**src/rtl/kvs_cmd_arbiter_if.sv**
```systemverilog
// Requester-side command/response bundle for kvs_cmd_arbiter.
// The master side is the requester pool and the slave side is the arbiter.
interface kvs_cmd_arbiter_if #(
    parameter int NUM_REQ = 4
);
    logic [NUM_REQ-1:0]     req_valid;
    logic [NUM_REQ-1:0]     req_ready;
    logic [NUM_REQ-1:0]     req_lock;
    logic [NUM_REQ-1:0]     req_search;
    logic [NUM_REQ-1:0]     req_update;
    logic [NUM_REQ*128-1:0] req_key;
    logic [NUM_REQ*32-1:0]  req_value;
    logic [NUM_REQ-1:0]     rsp_valid;
    logic                   rsp_hit;
    logic [15:0]            rsp_ent_addr;
    logic [31:0]            rsp_value;

    modport master (
        output req_valid, req_lock, req_search, req_update, req_key, req_value,
        input  req_ready, rsp_valid, rsp_hit, rsp_ent_addr, rsp_value
    );

    modport slave (
        input  req_valid, req_lock, req_search, req_update, req_key, req_value,
        output req_ready, rsp_valid, rsp_hit, rsp_ent_addr, rsp_value
    );
endinterface

```
**src/rtl/kvs_cmd_arbiter.sv**
```systemverilog
// Round-robin arbiter with burst lock in front of the single Axonerve KVS command port.
// An in-order tag FIFO routes each acknowledge back to the requester that issued the command.
module kvs_cmd_arbiter #(
    parameter int NUM_REQ = 4,
    parameter int MAX_OUT = 16
) (
    input  logic                     clk,
    input  logic                     xrst,
    kvs_cmd_arbiter_if.slave         req_if,
    input  logic                     kvs_ready,
    input  logic                     kvs_wait,
    output logic                     kvs_cmd_valid,
    output logic                     kvs_cmd_search,
    output logic                     kvs_cmd_update,
    output logic [127:0]             kvs_key_dat,
    output logic [31:0]              kvs_key_value,
    input  logic                     kvs_ack,
    input  logic                     kvs_hit,
    input  logic [15:0]              kvs_ent_addr,
    input  logic [31:0]              kvs_rsp_value,
    output logic [$clog2(MAX_OUT):0] outstanding,
    output logic                     err
);
    localparam int IW = $clog2(NUM_REQ);
    localparam int AW = $clog2(MAX_OUT);
    localparam int CW = AW + 1;

    typedef enum logic {WAIT_RDY = 1'b0, RUN = 1'b1} state_e;

    function automatic logic [IW-1:0] wrap_idx(input logic [IW-1:0] base, input int step);
        int sum;
        sum = int'(base) + step;
        sum = (sum >= NUM_REQ) ? (sum - NUM_REQ) : sum;
        return IW'(sum);
    endfunction

    state_e               state_q, state_d;
    logic [IW-1:0]        rr_ptr_q, rr_ptr_d, lock_owner_q, lock_owner_d;
    logic                 lock_hold_q, lock_hold_d;
    logic [IW-1:0]        tag_mem_q [MAX_OUT];
    logic [IW-1:0]        tag_mem_d [MAX_OUT];
    logic [AW-1:0]        wr_ptr_q, wr_ptr_d, rd_ptr_q, rd_ptr_d;
    logic [CW-1:0]        outstanding_q, outstanding_d;
    logic                 cmd_valid_q, cmd_valid_d, cmd_search_q, cmd_search_d;
    logic                 cmd_update_q, cmd_update_d;
    logic [127:0]         key_q, key_d;
    logic [31:0]          value_q, value_d;
    logic [NUM_REQ-1:0]   rsp_valid_q, rsp_valid_d;
    logic                 rsp_hit_q, rsp_hit_d;
    logic [15:0]          rsp_addr_q, rsp_addr_d;
    logic [31:0]          rsp_value_q, rsp_value_d;
    logic                 err_q, err_d;

    logic                 sel_valid_s, can_issue_s, accept_s, ack_pop_s;
    logic [IW-1:0]        sel_idx_s;
    logic [NUM_REQ-1:0]   req_ready_s;
    logic [NUM_REQ-1:0]   onehot_one_s;

    assign onehot_one_s = {{(NUM_REQ-1){1'b0}}, 1'b1};

    // Grant selection: a held lock pins (or starves) the grant, otherwise round-robin from rr_ptr.
    always_comb begin
        sel_valid_s = 1'b0;
        sel_idx_s   = {IW{1'b0}};
        if (lock_hold_q) begin
            sel_valid_s = req_if.req_valid[lock_owner_q];
            sel_idx_s   = lock_owner_q;
        end else begin
            // Walk downward so the nearest candidate to rr_ptr is written last and wins.
            for (int k = NUM_REQ - 1; k >= 0; k--) begin
                sel_idx_s   = req_if.req_valid[wrap_idx(rr_ptr_q, k)] ? wrap_idx(rr_ptr_q, k) : sel_idx_s;
                sel_valid_s = sel_valid_s | req_if.req_valid[wrap_idx(rr_ptr_q, k)];
            end
        end
    end

    // Issue qualification and the combinational ready toward the requesters.
    always_comb begin
        can_issue_s = (state_q == RUN) && !kvs_wait && (outstanding_q < CW'(MAX_OUT));
        accept_s    = can_issue_s && sel_valid_s;
        ack_pop_s   = kvs_ack && (outstanding_q != {CW{1'b0}});
        if (accept_s) begin
            req_ready_s = onehot_one_s << sel_idx_s;
        end else begin
            req_ready_s = {NUM_REQ{1'b0}};
        end
    end

    assign req_if.req_ready = req_ready_s;

    // Next-state computation for the FSM, command register, tag FIFO and response register.
    always_comb begin
        state_d       = state_q;
        rr_ptr_d      = rr_ptr_q;
        lock_hold_d   = lock_hold_q;
        lock_owner_d  = lock_owner_q;
        tag_mem_d     = tag_mem_q;
        wr_ptr_d      = wr_ptr_q;
        rd_ptr_d      = rd_ptr_q;
        outstanding_d = outstanding_q;
        cmd_valid_d   = accept_s;
        cmd_search_d  = 1'b0;
        cmd_update_d  = 1'b0;
        key_d         = key_q;
        value_d       = value_q;
        rsp_valid_d   = {NUM_REQ{1'b0}};
        rsp_hit_d     = rsp_hit_q;
        rsp_addr_d    = rsp_addr_q;
        rsp_value_d   = rsp_value_q;
        err_d         = err_q;

        case (state_q)
            WAIT_RDY: state_d = kvs_ready ? RUN : WAIT_RDY;
            RUN:      state_d = kvs_ready ? RUN : WAIT_RDY;
            default:  state_d = WAIT_RDY;
        endcase

        if (accept_s) begin
            cmd_search_d        = req_if.req_search[sel_idx_s];
            cmd_update_d        = req_if.req_update[sel_idx_s];
            key_d               = req_if.req_key[sel_idx_s*128 +: 128];
            value_d             = req_if.req_value[sel_idx_s*32 +: 32];
            tag_mem_d[wr_ptr_q] = sel_idx_s;
            wr_ptr_d            = wr_ptr_q + {{(AW-1){1'b0}}, 1'b1};
            rr_ptr_d            = wrap_idx(sel_idx_s, 1);
            lock_hold_d         = req_if.req_lock[sel_idx_s];
            lock_owner_d        = sel_idx_s;
            err_d = err_d | (req_if.req_search[sel_idx_s] == req_if.req_update[sel_idx_s]);
        end else if (lock_hold_q && !req_if.req_valid[lock_owner_q] && !req_if.req_lock[lock_owner_q]) begin
            lock_hold_d = 1'b0;
        end else begin
            lock_hold_d = lock_hold_q;
        end

        if (ack_pop_s) begin
            rsp_valid_d = onehot_one_s << tag_mem_q[rd_ptr_q];
            rsp_hit_d   = kvs_hit;
            rsp_addr_d  = kvs_ent_addr;
            rsp_value_d = kvs_rsp_value;
            rd_ptr_d    = rd_ptr_q + {{(AW-1){1'b0}}, 1'b1};
        end else begin
            // An acknowledge with nothing in flight has no owner and is dropped.
            err_d = err_d | kvs_ack;
        end

        case ({accept_s, ack_pop_s})
            2'b10:   outstanding_d = outstanding_q + {{(CW-1){1'b0}}, 1'b1};
            2'b01:   outstanding_d = outstanding_q - {{(CW-1){1'b0}}, 1'b1};
            default: outstanding_d = outstanding_q;
        endcase
    end

    // State register; reset drops everything, including commands still in flight.
    always_ff @(posedge clk or negedge xrst) begin
        if (!xrst) begin
            state_q       <= WAIT_RDY;
            rr_ptr_q      <= {IW{1'b0}};
            lock_hold_q   <= 1'b0;
            lock_owner_q  <= {IW{1'b0}};
            for (int i = 0; i < MAX_OUT; i++) begin
                tag_mem_q[i] <= {IW{1'b0}};
            end
            wr_ptr_q      <= {AW{1'b0}};
            rd_ptr_q      <= {AW{1'b0}};
            outstanding_q <= {CW{1'b0}};
            cmd_valid_q   <= 1'b0;
            cmd_search_q  <= 1'b0;
            cmd_update_q  <= 1'b0;
            key_q         <= 128'h0;
            value_q       <= 32'h0;
            rsp_valid_q   <= {NUM_REQ{1'b0}};
            rsp_hit_q     <= 1'b0;
            rsp_addr_q    <= 16'h0;
            rsp_value_q   <= 32'h0;
            err_q         <= 1'b0;
        end else begin
            state_q       <= state_d;
            rr_ptr_q      <= rr_ptr_d;
            lock_hold_q   <= lock_hold_d;
            lock_owner_q  <= lock_owner_d;
            tag_mem_q     <= tag_mem_d;
            wr_ptr_q      <= wr_ptr_d;
            rd_ptr_q      <= rd_ptr_d;
            outstanding_q <= outstanding_d;
            cmd_valid_q   <= cmd_valid_d;
            cmd_search_q  <= cmd_search_d;
            cmd_update_q  <= cmd_update_d;
            key_q         <= key_d;
            value_q       <= value_d;
            rsp_valid_q   <= rsp_valid_d;
            rsp_hit_q     <= rsp_hit_d;
            rsp_addr_q    <= rsp_addr_d;
            rsp_value_q   <= rsp_value_d;
            err_q         <= err_d;
        end
    end

    assign kvs_cmd_valid       = cmd_valid_q;
    assign kvs_cmd_search      = cmd_search_q;
    assign kvs_cmd_update      = cmd_update_q;
    assign kvs_key_dat         = key_q;
    assign kvs_key_value       = value_q;
    assign req_if.rsp_valid    = rsp_valid_q;
    assign req_if.rsp_hit      = rsp_hit_q;
    assign req_if.rsp_ent_addr = rsp_addr_q;
    assign req_if.rsp_value    = rsp_value_q;
    assign outstanding         = outstanding_q;
    assign err                 = err_q;
endmodule

```
**src/flat_wrapper.sv**
```systemverilog
// flat-port wrapper written by rule: the top's interface ports become plain ports
module kvs_cmd_arbiter_flat 
#(
    parameter int NUM_REQ = 4,
    parameter int MAX_OUT = 16
)
  (clk, xrst, kvs_ready, kvs_wait, kvs_cmd_valid, kvs_cmd_search, kvs_cmd_update, kvs_key_dat, kvs_key_value, kvs_ack, kvs_hit, kvs_ent_addr, kvs_rsp_value, outstanding, err, req_if_req_valid, req_if_req_lock, req_if_req_search, req_if_req_update, req_if_req_key, req_if_req_value, req_if_req_ready, req_if_rsp_valid, req_if_rsp_hit, req_if_rsp_ent_addr, req_if_rsp_value);
  kvs_cmd_arbiter_if #(.NUM_REQ(NUM_REQ)) req_if_i ();
  input  logic clk;
  input  logic xrst;
  input  logic kvs_ready;
  input  logic kvs_wait;
  output logic kvs_cmd_valid;
  output logic kvs_cmd_search;
  output logic kvs_cmd_update;
  output logic [127:0] kvs_key_dat;
  output logic [31:0] kvs_key_value;
  input  logic kvs_ack;
  input  logic kvs_hit;
  input  logic [15:0] kvs_ent_addr;
  input  logic [31:0] kvs_rsp_value;
  output logic [$clog2(MAX_OUT):0] outstanding;
  output logic err;
  input wire logic [$bits(req_if_i.req_valid)-1:0] req_if_req_valid;
  input wire logic [$bits(req_if_i.req_lock)-1:0] req_if_req_lock;
  input wire logic [$bits(req_if_i.req_search)-1:0] req_if_req_search;
  input wire logic [$bits(req_if_i.req_update)-1:0] req_if_req_update;
  input wire logic [$bits(req_if_i.req_key)-1:0] req_if_req_key;
  input wire logic [$bits(req_if_i.req_value)-1:0] req_if_req_value;
  output wire logic [$bits(req_if_i.req_ready)-1:0] req_if_req_ready;
  output wire logic [$bits(req_if_i.rsp_valid)-1:0] req_if_rsp_valid;
  output wire logic [$bits(req_if_i.rsp_hit)-1:0] req_if_rsp_hit;
  output wire logic [$bits(req_if_i.rsp_ent_addr)-1:0] req_if_rsp_ent_addr;
  output wire logic [$bits(req_if_i.rsp_value)-1:0] req_if_rsp_value;
  assign req_if_i.req_valid = req_if_req_valid;
  assign req_if_i.req_lock = req_if_req_lock;
  assign req_if_i.req_search = req_if_req_search;
  assign req_if_i.req_update = req_if_req_update;
  assign req_if_i.req_key = req_if_req_key;
  assign req_if_i.req_value = req_if_req_value;
  assign req_if_req_ready = req_if_i.req_ready;
  assign req_if_rsp_valid = req_if_i.rsp_valid;
  assign req_if_rsp_hit = req_if_i.rsp_hit;
  assign req_if_rsp_ent_addr = req_if_i.rsp_ent_addr;
  assign req_if_rsp_value = req_if_i.rsp_value;
  kvs_cmd_arbiter #(.NUM_REQ(NUM_REQ), .MAX_OUT(MAX_OUT)) u_core (.clk(clk), .xrst(xrst), .req_if(req_if_i), .kvs_ready(kvs_ready), .kvs_wait(kvs_wait), .kvs_cmd_valid(kvs_cmd_valid), .kvs_cmd_search(kvs_cmd_search), .kvs_cmd_update(kvs_cmd_update), .kvs_key_dat(kvs_key_dat), .kvs_key_value(kvs_key_value), .kvs_ack(kvs_ack), .kvs_hit(kvs_hit), .kvs_ent_addr(kvs_ent_addr), .kvs_rsp_value(kvs_rsp_value), .outstanding(outstanding), .err(err));
endmodule
```
**config.mk**
```make
export PLATFORM = asap7
export DESIGN_NAME = kvs_cmd_arbiter_flat
export DESIGN_NICKNAME = d
export VERILOG_FILES = /design/src/rtl/kvs_cmd_arbiter_if.sv /design/src/rtl/kvs_cmd_arbiter.sv /design/src/flat_wrapper.sv
export SDC_FILE = /design/constraint.sdc
export NUM_CORES = 1
export LEC_CHECK = 0
export ABC_AREA = 1
export BUFFER_PORTS_ARGS = -buffer_cell BUFx2_ASAP7_75t_R
export CAP_MARGIN = 0
export CORE_AREA = 0.8 0.8 31.6 31.8
export CORNER = TC
export CTS_BUF_LIST = BUFx4_ASAP7_75t_R
export DETAILED_ROUTE_END_ITERATION = 7
export DIE_AREA = 0 0 32.4 32.6
export GPL_ROUTABILITY_DRIVEN = 1
export SLEW_MARGIN = 40
export SYNTH_ARGS = -nofsm -noshare
export SYNTH_HDL_FRONTEND = slang
export SYNTH_SLANG_ARGS = --single-unit
```
**constraint.sdc**
```tcl
# times in ps, capacitances in fF
create_clock -name clk -period 770 [get_ports clk]
set_input_delay 231 -clock clk [delete_from_list [all_inputs] [get_ports clk]]
set_output_delay 231 -clock clk [all_outputs]
set_load 10 [all_outputs]
```
# == After elaboration in Yosys (flattened, before gate mapping) ==
# Cells that the tools add are included.
# word_totals
regBits,268
inputBits,710
word_cells,133
# classes
addsub,13
order_cmp,15
n_eq_ne,3
shift,4
n_mux,45
bitwise,7
n_reduce_logical,13
# ops
cell,count
512-bit by 10-bit variable part select with 128-bit output,1
128-bit by 8-bit variable part select with 32-bit output,1
32-bit bitwise mux,1
2-bit two-way mux,13
1-bit binary-select mux with 2-bit select,9
"2-bit by 3-bit < comparator with 1-bit output, second input constant",6
1-bit two-way mux,17
"3-bit >= comparator, second input constant",4
"5-bit >= comparator, second input constant",2
4-bit inverter with 5-bit output,2
5-bit case mux with 2 select lines,1
"2-bit by 1-bit subtractor with 2-bit output, second input constant",5
"4-bit by 1-bit adder with 4-bit output, second input constant",2
2-bit binary-select mux with 4-bit select,1
2-bit demux with 4-bit select,1
4-bit two-way mux,2
"1-bit by 2-bit << shifter with 4-bit output, first input constant",2
1-bit logical AND,7
"2-bit by 1-bit adder with 3-bit output, second input constant",2
"2-bit by 2-bit adder with 3-bit output, second input constant",2
"5-bit by 1-bit adder with 5-bit output, second input constant",1
"5-bit by 1-bit < comparator with 1-bit output, second input constant",1
"5-bit < comparator, second input constant",1
1-bit bitwise OR,5
8 further kinds,11

# == Longest topological paths before layout ==
# Gate-level depths: netlist of the first run.
# depth
ltp_word,17
depth_mapped,15
mapped_depth_nobuf,13

# == Worst setup path before layout of the first run ==
# Ideal clock, no wire load.
# synth_timing
path_kind,in2out
from,in req_if_req_valid[2]
to,out req_if_req_ready[0]
t_arrival_ps,523.7
required_time_ps,539.0
path_slack_ps,15.3
path_stages,12
cell_sequence,INVx1 -> NAND2x1 -> NAND2x1 -> INVx1 -> OAI21x1 -> OAI21x1 -> NAND2x1 -> OAI21x1 -> NAND2x2 -> BUFx2 -> BUFx2 -> AND3x1
# synth_between
elab_chain_len,9
# synth_rtl
item,line_no,text
"start, declared",flat_wrapper.sv:24,input wire logic [$bits(req_if_i.req_valid)-1:0] req_if_req_valid;
1-bit binary-select mux with 2-bit select,"kvs_cmd_arbiter.sv:71, kvs_cmd_arbiter.sv:72",
1-bit two-way mux (not written as such),"kvs_cmd_arbiter.sv:71, kvs_cmd_arbiter.sv:72",
2-bit two-way mux (4 in series),kvs_cmd_arbiter.sv:71,"sel_idx_s = req_if.req_valid[wrap_idx(rr_ptr_q, k)] ? wrap_idx(rr_ptr_q, k) : sel_idx_s;"
2-bit two-way mux,kvs_cmd_arbiter.sv:65,if (lock_hold_q) begin
1-bit by 2-bit << shifter with 4-bit output,kvs_cmd_arbiter.sv:83,req_ready_s = onehot_one_s << sel_idx_s;
4-bit two-way mux (*),kvs_cmd_arbiter.sv:82,if (accept_s) begin
"end, declared",flat_wrapper.sv:30,output wire logic [$bits(req_if_i.req_ready)-1:0] req_if_req_ready;
# Every way passes the cells marked *; elsewhere a longest branch is shown, timed or not. The select of a mux whose other input is x is not followed.

# == Worst setup path in the final report of the first run ==
# layout_timing
from,in req_if_req_valid[2]
to,out req_if_req_ready[2]
# Same word-level chain as after synthesis.

==> impl_metrics.csv, run 1 <==
group,metric,value,unit
placed_design,post-place-ws,39.7,ps
logic_synthesis,synth.area.top_cells,"DFFASRHQNx1_ASAP7_75t_R 38%, AOI21x1_ASAP7_75t_R 12%, OA21x2_ASAP7_75t_R 6.3%",
logic_synthesis,synth_common_cells,"272 x AOI21x1_ASAP7_75t_R, 268 x DFFASRHQNx1_ASAP7_75t_R, 263 x INVx1_ASAP7_75t_R",
cts,tritoncts,"built",
critical_path,cp_common_cell,"AO21x1_ASAP7_75t_R",
cts,cts-root-buf,"BUFx4_ASAP7_75t_R",
floorplan,die_width,32.4,um
placed_design,portBuffers,935,
floorplan,std_cell_rows,114,
sta,timing.setup.tns,0,ps
logic_synthesis,yosys_register_bits,268,
grt,grt_first_pass_wirelength,14400,um
sta,setup_slack,39.1,ps
grt,grt_max_degree,95,
critical_path,critPathSlowestCell,"AO21x1_ASAP7_75t_R",
sta,hold_viol_final,0,
sta,post-route-period-util,0.949,
final_layout,drive_gt1_frac,0.462,
sta,finalClockSkew,9.10,ps
grt,number_of_global_route_vias_before_repair,22500,
critical_path,crit_family,"buffers and inverters",
logic_synthesis,synthMostInstantiatedCell,"AOI21x1_ASAP7_75t_R",
job,timing.max_cap.violations,0,
sta,max_freq,1370,MHz
placed_design,dp_hpwl,8050,um
critical_path,cp_max_fo,4,
cts,post-cts-setup-buffer-count,0,
power_and_ir_drop,p_leak,0.256,uW
sta,slew_violations,0,
floorplan,die_height,32.6,um
critical_path,crit_required,539,ps
critical_path,startpoint_kind_of_the_worst_setup_timing_path,"input port",
logic_synthesis,yosysSeqAreaShare,0.383,
logic_synthesis,post-synth-top-area-fraction,0.383,
floorplan,design.die.area,1060,sq um
logic_synthesis,netlist-cell-type-count,36,
route,via_per_inst,7.01,
logic_synthesis,synth_top_cell_by_area,"DFFASRHQNx1_ASAP7_75t_R",
power_and_ir_drop,irDropWorstVdd,4.87,mV
final_layout,fillerInstances,4836,
route,final_antenna_net_count,0,
critical_path,critical_path_class,"input port to primary output",
critical_path,worst_ep_arrival_time,500,ps
route,route.detailed.wl_per_inst,2.97,um
sta,finalSetupViolCount,0,
final_layout,area_growth,35.8,%
sta,worst-slew-pin-transition,223,ps
cts,worstSkewPairLatency,108,ps
sta,slew-limit-headroom,0.302,
cts,clockBufferDepth,3,
final_layout,antenna_cells_inserted,0,
sta,period_minus_slack,731,ps
cts,clk_pin_slew_worst_paths,19,ps
power_and_ir_drop,report.power.total,4190,uW
logic_synthesis,synthesis.area_per_instance,0.136,sq um
route,remaining_drc_errors,0,
floorplan,boundaryPins,936,
cts,cts_buffers,51,
critical_path,timing.critical_path.buf_inv,4,
logic_synthesis,synthesis.yosys.warnings,1,
cts,cts-hold-fix-buffers,0,
route,first_pass_iters,4,
route,num_vias,24100,
critical_path,slowest_delay,44,ps
logic_synthesis,asyncSetResetFlopFracSynth,1.00,
cts,cts_resized,0,
logic_synthesis,mappedNetlistArea,265,sq um
logic_synthesis,syn-instance-count,1952,
cts,clkSinkCount,268,
route,drt_wl_total,10200,um
sta,grt_setup_unrepaired,"no",
cts,h-tree-depth,2,
power_and_ir_drop,powerDensity,11600,nW/um^2
critical_path,timing.critical_path.to_type,"primary output",
grt,global_route_total_overflow,0,
logic_synthesis,synth-main-ff-cell,"DFFASRHQNx1_ASAP7_75t_R",
floorplan,design.core.area,947,sq um
min_path,worstHoldPathType,"register to register",
route,drt-initial-drc-count,422,
critical_path,cp_cell_sequence,"BUFx2, INVx1, NAND2x1, NAND2x1, INVx1, AO21x1, AO21x1, AO21x1, NAND2x2, NOR2x1, BUFx2",
floorplan,floorplan.initialDensity,0.280,
status,status,"finished, final reports clean",
final_layout,post_layout_net_count,3823,
placed_design,finalWeightedCongestion,0.620,
grt,track_usage,0.112,
==> worst register-to-register path: stages (launching register included) <==
cell,delay (ps)
DFFASRHQNx1_ASAP7_75t_R,66
BUFx3_ASAP7_75t_R,40
XOR2x2_ASAP7_75t_R,50
OAI21x1_ASAP7_75t_R,18
NAND2x2_ASAP7_75t_R,23
NOR2x1_ASAP7_75t_R,16
AOI21x1_ASAP7_75t_R,15
AOI21x1_ASAP7_75t_R,17
NOR2x2_ASAP7_75t_R,22
BUFx10_ASAP7_75t_R,33
BUFx24_ASAP7_75t_R,50
BUFx24_ASAP7_75t_R,25
OA21x2_ASAP7_75t_R,125
AOI22x1_ASAP7_75t_R,11
AOI21x1_ASAP7_75t_R,16
==> routing by layer <==
metal / global-route usage / up-vias / routed length, um
M1: - / 8697 / -
M2: 0.229 / 12900 / 3340
M3: 0.201 / 1947 / 4330
M4: 0.0816 / 545 / 1830
M5: 0.0454 / 4 / 686
M6: 0.00125 / 2 / 11
M7: 0 / - / 0
==> placed cells by master (no fill, tap or decap), types with 14 or more instances in the layout <==
| cell | n |
|---|---|
| DFFASRHQNx1_ASAP7_75t_R | 268 |
| AO21x1_ASAP7_75t_R | 114 |
| AOI22x1_ASAP7_75t_R | 99 |
| NOR2x1_ASAP7_75t_R | 125 |
| BUFx2_ASAP7_75t_R | 934 |
| INVx1_ASAP7_75t_R | 262 |
| AND2x2_ASAP7_75t_R | 171 |
| AOI221x1_ASAP7_75t_R | 61 |
| OAI21x1_ASAP7_75t_R | 77 |
| AOI21x1_ASAP7_75t_R | 272 |
| OA21x2_ASAP7_75t_R | 163 |
| BUFx3_ASAP7_75t_R | 29 |
| NAND2x1_ASAP7_75t_R | 14 |
| TIEHIx1_ASAP7_75t_R | 268 |
| BUFx4_ASAP7_75t_R | 70 |
| OR3x1_ASAP7_75t_R | 113 |
| INVx2_ASAP7_75t_R | 21 |
==> stage by stage <==
| step | util | cell area (sq um) | hold WS, ps | std cells |
|---|---|---|---|---|
| floorplan | - | 277 | 69.2 | 2219 |
| global placement | 0.364 | 345 | 67.4 | 3326 |
| detailed placement | 0.367 | 348 | 67.8 | 3334 |
| CTS | 0.376 | 356 | 67.8 | 3428 |
| global route | 0.380 | 360 | 71.6 | 3438 |
| finish | 0.380 | 360 | 67.3 | 3438 |
==> final cells by class <==
cell class / count / area (sq um) / area share
Timing Repair Buffer: 995 / 79.5 / 0.221
Tie cell: 268 / 11.7 / 0.0325
Tap cell: 286 / 8.34 / 0.0232
Clock inverter: 24 / 1.53 / 0.00425
Clock buffer: 70 / 7.14 / 0.0198
Inverter: 266 / 11.8 / 0.0328
Multi-Input combinational cell: 1261 / 139 / 0.385
Sequential cell: 268 / 102 / 0.282
==> power by group <==
group          internal, uW  leakage (uW)  switching, uW
logic                  1160         0.196           1920
registers               651        0.0502            111
clock network           169       0.00981            177
total                  1980         0.256           2210
==> state kept, by name, summed over array words and instances (netlist names) <==
signal,cells
u_core.err,1
u_core.kvs_cmd_search,1
u_core.lock_owner_q,2
u_core.kvs_cmd_valid,1
u_core.req_if.rsp_ent_addr,16
u_core.tag_mem_q,32
u_core.req_if.rsp_hit,1
u_core.req_if.rsp_valid,4
u_core.lock_hold_q,1
u_core.outstanding,5
u_core.rr_ptr_q,2
u_core.state_q,1
u_core.req_if.rsp_value,32
u_core.kvs_cmd_update,1
u_core.kvs_key_dat,128
u_core.kvs_key_value,32
u_core.wr_ptr_q,4
u_core.rd_ptr_q,4
==> cell families after synthesis <==
kind of cell / count (synthesis) / share of synthesized area
buffers and inverters: 422 / 0.0941
AOI/OAI and AO/OA: 801 / 0.363
other: 1 / 0.000165
and+or+nand+nor: 446 / 0.151
adders and majority gates: 2 / 0.00154
xor gates and xnor gates: 12 / 0.00726
DFF: 268 / 0.383
==> path summary, 6_finish.rpt <==
kind                       slack (ps)                start  cells past startpoint                    endpoint
max reg2reg                       218   u_core.rr_ptr_q[0]                     14    u_core.kvs_key_value[24]
max                                39  req_if_req_valid[2]                     11         req_if_req_ready[2]
max in group asynchronous         474                 xrst                      4      u_core.kvs_key_dat[43]
min                                67           u_core.err                      3                  u_core.err
min in group asynchronous         141                 xrst                      2  u_core.req_if.rsp_valid[0]
min reg2reg                        67           u_core.err                      3                  u_core.err
(Power assumes the default switching activity.)
==> run 2: changes to the inputs <==
--- a/config.mk
+++ b/config.mk
@@ -8,11 +8,11 @@
 export ABC_AREA = 1
 export BUFFER_PORTS_ARGS = -buffer_cell BUFx2_ASAP7_75t_R
 export CAP_MARGIN = 0
-export CORE_AREA = 0.8 0.8 31.6 31.8
+export CORE_AREA = 0.8 0.8 31.4 31.6
 export CORNER = TC
 export CTS_BUF_LIST = BUFx4_ASAP7_75t_R
 export DETAILED_ROUTE_END_ITERATION = 7
-export DIE_AREA = 0 0 32.4 32.6
+export DIE_AREA = 0 0 32.2 32.4
 export GPL_ROUTABILITY_DRIVEN = 1
 export SLEW_MARGIN = 40
 export SYNTH_ARGS = -nofsm -noshare
==> constraint.sdc (replaced) <==
# times in ps, capacitances in fF
create_clock -name clk -period 628 [get_ports clk]
set_input_delay 188.4 -clock clk [delete_from_list [all_inputs] [get_ports clk]]
set_output_delay 188.4 -clock clk [all_outputs]
set_load 10 [all_outputs]
==> run 2 against run 1 <==
Net effect: clock-buffer cell count decreased by 4; final area grew 0.19%; routed wire length shrank 2.6%; power grew 22%; sequential share of layout area shrank 0.055 points; hold slack better by 0.89 ps; clock skew up 1.1 ps; combinational power up 22%; flip-flop and latch count unchanged; worst setup slack lost 23 ps; largest power group unchanged.
==> impl_metrics.csv, run 2 (same netlist as run 1, synthesis figures left out) <==
group,metric,value,unit
final_layout,area_growth,36.1,%
placed_design,dp_hpwl,7790,um
sta,max_freq,1630,MHz
cts,clkSinkCount,268,
critical_path,critical_path_class,"register to primary output",
power_and_ir_drop,irDropWorstVdd,5.21,mV
route,remaining_drc_errors,0,
critical_path,r2r-start,"u_core.rr_ptr_q[0]",
critical_path,rr_worst_depth,14,
placed_design,post-place-cells,3349,
min_path,worstHoldPathType,"register to register",
placed_design,finalWeightedCongestion,0.618,
floorplan,design.die.area,1040,sq um
sta,finalSetupViolCount,0,
power_and_ir_drop,powerDensity,14100,nW/um^2
grt,grt_max_degree,80,
min_path,min_path_cells,3,
status,status,"finished, final reports clean",
route,final_antenna_net_count,0,
route,drt_wl_total,9930,um
sta,period_minus_slack,612,ps
floorplan,floorplan.initialDensity,0.282,
cts,cts_buffers,50,
floorplan,die_height,32.4,um
grt,global_route_total_overflow,0,
cts,clk_pin_slew_worst_paths,18,ps
cts,cts-root-buf,"BUFx4_ASAP7_75t_R",
route,num_vias,24200,
final_layout,layout_common_cells,"930 x BUFx2_ASAP7_75t_R, 272 x AOI21x1_ASAP7_75t_R, 268 x DFFASRHQNx1_ASAP7_75t_R, 268 x TIEHIx1_ASAP7_75t_R, 262 x INVx1_ASAP7_75t_R",
cts,clockBufferDepth,3,
critical_path,timing.critical_path.to_type,"primary output",
min_path,worst_hold_endpoint,"u_core.err",
critical_path,worst-r2r-setup-slack,100,ps
min_path,worstHoldStart,"u_core.err",
grt,number_of_global_route_vias_before_repair,22300,
sta,finalClockSkew,10.2,ps
power_and_ir_drop,p_leak,0.258,uW
grt,grt_first_pass_wirelength,14000,um
grt,track_usage,0.111,
route,route.detailed.wl_per_inst,2.88,um
route,via_per_inst,7.01,
sta,hold_viol_final,0,
final_layout,most_frequent_standard_cell_in_the_layout_excluding_fill_and_tap_cells,"BUFx2_ASAP7_75t_R",
placed_design,portBuffers,935,
route,drt-initial-drc-count,336,
critical_path,startpoint_kind_of_the_worst_setup_timing_path,"register",
final_layout,flip_flop_count_of_the_largest_register_all_copies_and_words_added,128,
final_layout,antenna_cells_inserted,0,
final_layout,post_layout_net_count,3844,
sta,slew-limit-headroom,0.396,
critical_path,crit_required,440,ps
job,timing.max_cap.violations,0,
final_layout,postLayoutCellArea,361,sq um
floorplan,die_width,32.2,um
route,first_pass_iters,4,
critical_path,worst_ep_arrival_time,424,ps
sta,slew_violations,0,
final_layout,number_of_standard_cells_in_the_final_layout_excluding_fillers,3446,
cts,tritoncts,"built",
floorplan,boundaryPins,936,
sta,post-route-period-util,0.975,
sta,grt_setup_unrepaired,"yes",
cts,worstSkewPairLatency,107,ps
floorplan,design.core.area,941,sq um
critical_path,cp_max_fo,6,
floorplan,std_cell_rows,114,
cts,h-tree-depth,2,
power_and_ir_drop,report.power.total,5090,uW
final_layout,drive_gt1_frac,0.465,
sta,worst-slew-pin-transition,193,ps
critical_path,critical_path.reg2reg.endpoint,"u_core.kvs_key_dat[2]",
placed_design,placedInstanceArea,349,sq um
## run 2: critical path: stages, from the launching register on
cell	delay (ps)
DFFASRHQNx1_ASAP7_75t_R	78
BUFx6f_ASAP7_75t_R	32
XOR2x2_ASAP7_75t_R	41
OAI21x1_ASAP7_75t_R	19
NAND2x2_ASAP7_75t_R	21
NOR2x1_ASAP7_75t_R	15
AOI21x1_ASAP7_75t_R	14
AOI21x1_ASAP7_75t_R	17
NOR2x2_ASAP7_75t_R	22
AND3x4_ASAP7_75t_R	34
BUFx12f_ASAP7_75t_R	20
## run 2: area by class of cell
class | count | area (sq um)
Clock inverter | 14 | 1.14
Inverter | 266 | 11.8
Tie cell | 268 | 11.7
Clock buffer | 66 | 6.74
Timing Repair Buffer | 1017 | 80.6
Sequential cell | 268 | 102
Multi-Input combinational cell | 1261 | 139
Fill cell | 4839 | 580
Tap cell | 286 | 8.34
## run 2: power breakdown
group,internal (uW),switching (uW)
clock,192,203
combinational,1430,2330
sequential,798,137
## run 2: routing by layer
metal / up-vias / global-route usage / routed length (um) / share of wire
M2: 12900 / 0.235 / 3370 / 0.34
M7: - / 0 / 1 / 0.00010
M3: 1945 / 0.196 / 4170 / 0.42
M6: 12 / 0.00395 / 38 / 0.0038
M5: 20 / 0.0437 / 672 / 0.068
M4: 526 / 0.0731 / 1680 / 0.17
M1: 8725 / - / - / -
## run 2: worst max path at each step
stage | start | to | slack, ps | cells past startpoint
after global routing | u_core.rr_ptr_q[0] | req_if_req_ready[1] | -7 | 10
after detailed placement | req_if_req_valid[2] | req_if_req_ready[3] | 1 | 13
after global placement | req_if_req_valid[3] | req_if_req_ready[3] | 2 | 12
after CTS | u_core.rr_ptr_q[0] | req_if_req_ready[1] | 0.5 | 10
final | u_core.rr_ptr_q[0] | req_if_req_ready[1] | 16 | 10
after floorplan | req_if_req_valid[2] | req_if_req_ready[0] | -7 | 11
## run 2: stage by stage
stage	setup slack (ps)	util	hold slack (ps)	setup TNS [ps]
2_1_floorplan	-7.33	-	69.2	-7.33
5_1_grt	-7.15	0.384	69.7	-13.9
6_report	15.8	0.384	68.2	0
4_1_cts	0.489	0.380	70.3	0
3_5_place_dp	1.49	0.371	70.4	0
3_3_place_gp	1.64	0.370	68.9	0
## run 2: repair_timing
item,4_1_cts,5_1_grt
setup endpoints to repair,4,4
hold buffers,0,0
pin swaps,0,6
setup buffers,3,6
gates resized for setup,7,14
cloned,0,1
==> run 3: changes to the inputs <==
--- a/config.mk
+++ b/config.mk
@@ -8,11 +8,11 @@
 export ABC_AREA = 1
 export BUFFER_PORTS_ARGS = -buffer_cell BUFx2_ASAP7_75t_R
 export CAP_MARGIN = 0
-export CORE_AREA = 0.8 0.8 31.4 31.6
+export CORE_AREA = 0.8 0.8 31 31.2
 export CORNER = TC
 export CTS_BUF_LIST = BUFx4_ASAP7_75t_R
 export DETAILED_ROUTE_END_ITERATION = 7
-export DIE_AREA = 0 0 32.2 32.4
+export DIE_AREA = 0 0 31.8 32
 export GPL_ROUTABILITY_DRIVEN = 1
 export SLEW_MARGIN = 40
 export SYNTH_ARGS = -nofsm -noshare
==> run 3 against run 2 <==
Net effect: via count is 0.84% higher; flip-flop and latch count is the same; critical endpoint is now req_if_req_ready[3]; hold slack lost 0.17 ps; worst setup slack got worse by 8.0 ps.
==> impl_metrics.csv, run 3 (same netlist as run 1, synthesis figures left out) <==
group,metric,value,unit
status,status,"finished, final reports clean",
cts,cts-root-buf,"BUFx4_ASAP7_75t_R",
final_layout,most_frequent_standard_cell_in_the_layout_excluding_fill_and_tap_cells,"BUFx2_ASAP7_75t_R",
route,num_vias,24400,
floorplan,boundaryPins,936,
final_layout,drive_gt1_frac,0.468,
final_layout,area_growth,36.6,%
sta,hold_viol_final,0,
floorplan,design.die.area,1020,sq um
placed_design,placedInstanceArea,349,sq um
critical_path,crit_required,440,ps
floorplan,floorplan.initialDensity,0.291,
placed_design,finalWeightedCongestion,0.630,
cts,h-tree-depth,2,
route,drt-initial-drc-count,428,
power_and_ir_drop,part_of_the_power_in_the_clock_network,0.082,
placed_design,dp_hpwl,8110,um
sta,finalClockSkew,9.78,ps
route,via_per_inst,7.04,
power_and_ir_drop,p_leak,0.260,uW
cts,tritoncts,"built",
cts,clk_pin_slew_worst_paths,17,ps
sta,finalSetupViolCount,0,
job,timing.max_cap.violations,0,
power_and_ir_drop,irDropWorstVdd,4.46,mV
grt,number_of_global_route_vias_before_repair,22500,
min_path,worstHoldPathType,"register to register",
sta,slew-limit-headroom,0.360,
critical_path,cp_max_fo,4,
cts,cts-hold-fix-buffers,0,
critical_path,timing.critical_path.to_type,"primary output",
route,route.detailed.wl_per_inst,2.95,um
grt,grt_first_pass_wirelength,14500,um
placed_design,portBuffers,935,
final_layout,post_layout_net_count,3853,
floorplan,design.core.area,913,sq um
final_layout,flip_flop_count_of_the_largest_register_all_copies_and_words_added,128,
critical_path,critical_path_class,"input port to primary output",
sta,slew_violations,0,
route,final_antenna_net_count,0,
route,first_pass_iters,5,
placed_design,post-place-ws,-3.05,ps
final_layout,layout_common_cells,"930 x BUFx2_ASAP7_75t_R, 272 x AOI21x1_ASAP7_75t_R, 268 x DFFASRHQNx1_ASAP7_75t_R, 268 x TIEHIx1_ASAP7_75t_R, 262 x INVx1_ASAP7_75t_R",
sta,timing.setup.tns,0,ps
sta,grt_setup_unrepaired,"yes",
critical_path,startpoint_kind_of_the_worst_setup_timing_path,"input port",
power_and_ir_drop,switchingPower,2710,uW
sta,setup_slack,7.87,ps
final_layout,postLayoutCellArea,362,sq um
power_and_ir_drop,report.power.total,5150,uW
cts,clkSinkCount,268,
cts,cts_buffers,51,
floorplan,die_height,32,um
route,remaining_drc_errors,0,
sta,worst-slew-pin-transition,205,ps
critical_path,worst_ep_arrival_time,432,ps
grt,grt_max_degree,90,
power_and_ir_drop,swShare,0.526,
floorplan,std_cell_rows,112,
power_and_ir_drop,reg_power_frac,0.182,
route,drt_wl_total,10200,um
floorplan,die_width,31.8,um
sta,max_freq,1610,MHz
power_and_ir_drop,comb_power_share,0.736,
sta,post-route-period-util,0.987,
cts,worstSkewPairLatency,106,ps
power_and_ir_drop,powerDensity,14200,nW/um^2
power_and_ir_drop,p_int,2440,uW
grt,track_usage,0.117,
final_layout,antenna_cells_inserted,0,
sta,period_minus_slack,620,ps
grt,global_route_total_overflow,0,
cts,clockBufferDepth,3,
-- run 3: layout make-up --
class / count / area, sq um
Multi-Input combinational cell: 1261 / 139
Tie cell: 268 / 11.7
Timing Repair Buffer: 1025 / 81.3
Clock buffer: 73 / 7.45
Clock inverter: 17 / 1.12
Sequential cell: 268 / 102
Tap cell: 281 / 8.19
Inverter: 266 / 11.8
Fill cell: 4776 / 551
-- run 3: worst max-delay path, cell delays in order --
cell and delay, ps:
BUFx2_ASAP7_75t_R 22, INVx1_ASAP7_75t_R 17, BUFx3_ASAP7_75t_R 20, NOR2x1_ASAP7_75t_R 10, OAI21x1_ASAP7_75t_R 19, NAND2x2_ASAP7_75t_R 18, NOR2x1_ASAP7_75t_R 14, AOI21x1_ASAP7_75t_R 12
AOI21x1_ASAP7_75t_R 21, NOR2x2_ASAP7_75t_R 24, NAND2x2_ASAP7_75t_R 22, NOR2x2_ASAP7_75t_R 15, BUFx6f_ASAP7_75t_R 26
-- run 3: path summary, 6_finish.rpt --
path                                     startpoint  slack (ps)                           to  cells after the start
worst max-delay path            req_if_req_valid[2]           8          req_if_req_ready[3]                     13
min in group asynchronous                      xrst          87  u_core.req_if.rsp_value[26]                      1
worst max register to register   u_core.rr_ptr_q[0]         120      u_core.kvs_key_dat[117]                     13
worst min-delay path                     u_core.err          68                   u_core.err                      3
worst min register to register           u_core.err          68                   u_core.err                      3
max in group asynchronous                      xrst         405       u_core.kvs_key_dat[26]                      2
-- run 3: repair_timing --
action | 4_1_cts | 5_1_grt
setup buffers | 2 | 8
gates resized for setup | 7 | 15
pin swaps | 0 | 5
gates cloned | 0 | 1
endpoints found under the setup margin | 4 | 4
-- run 3: per-layer routing --
metal	routed length, um	global-route usage
M2	3410	0.244
M3	4310	0.208
M4	1790	0.0814
M5	714	0.0481
M6	1	0
M7	0	0
-- run 3: stage by stage --
stage / hold slack, ps / std cells / utilization
2_1_floorplan: 69.2 / 2219 / -
3_3_place_gp: 67.7 / 3348 / 0.381
3_5_place_dp: 68.9 / 3352 / 0.383
4_1_cts: 68.5 / 3444 / 0.393
5_1_grt: 69.4 / 3459 / 0.397
6_report: 68.0 / 3459 / 0.397
-- run 3: power by group through the flow --
| stage | Sequential, uW | Combinational (uW) | Clock, uW |
|---|---|---|---|
| finish | 936 | 3800 | 423 |
| CTS | 936 | 3720 | 430 |
| global placement | 945 | 3710 | 0 |
| detailed placement | 945 | 3710 | 0 |
| floorplan | 915 | 3090 | 0 |
| global route | 950 | 3950 | 451 |
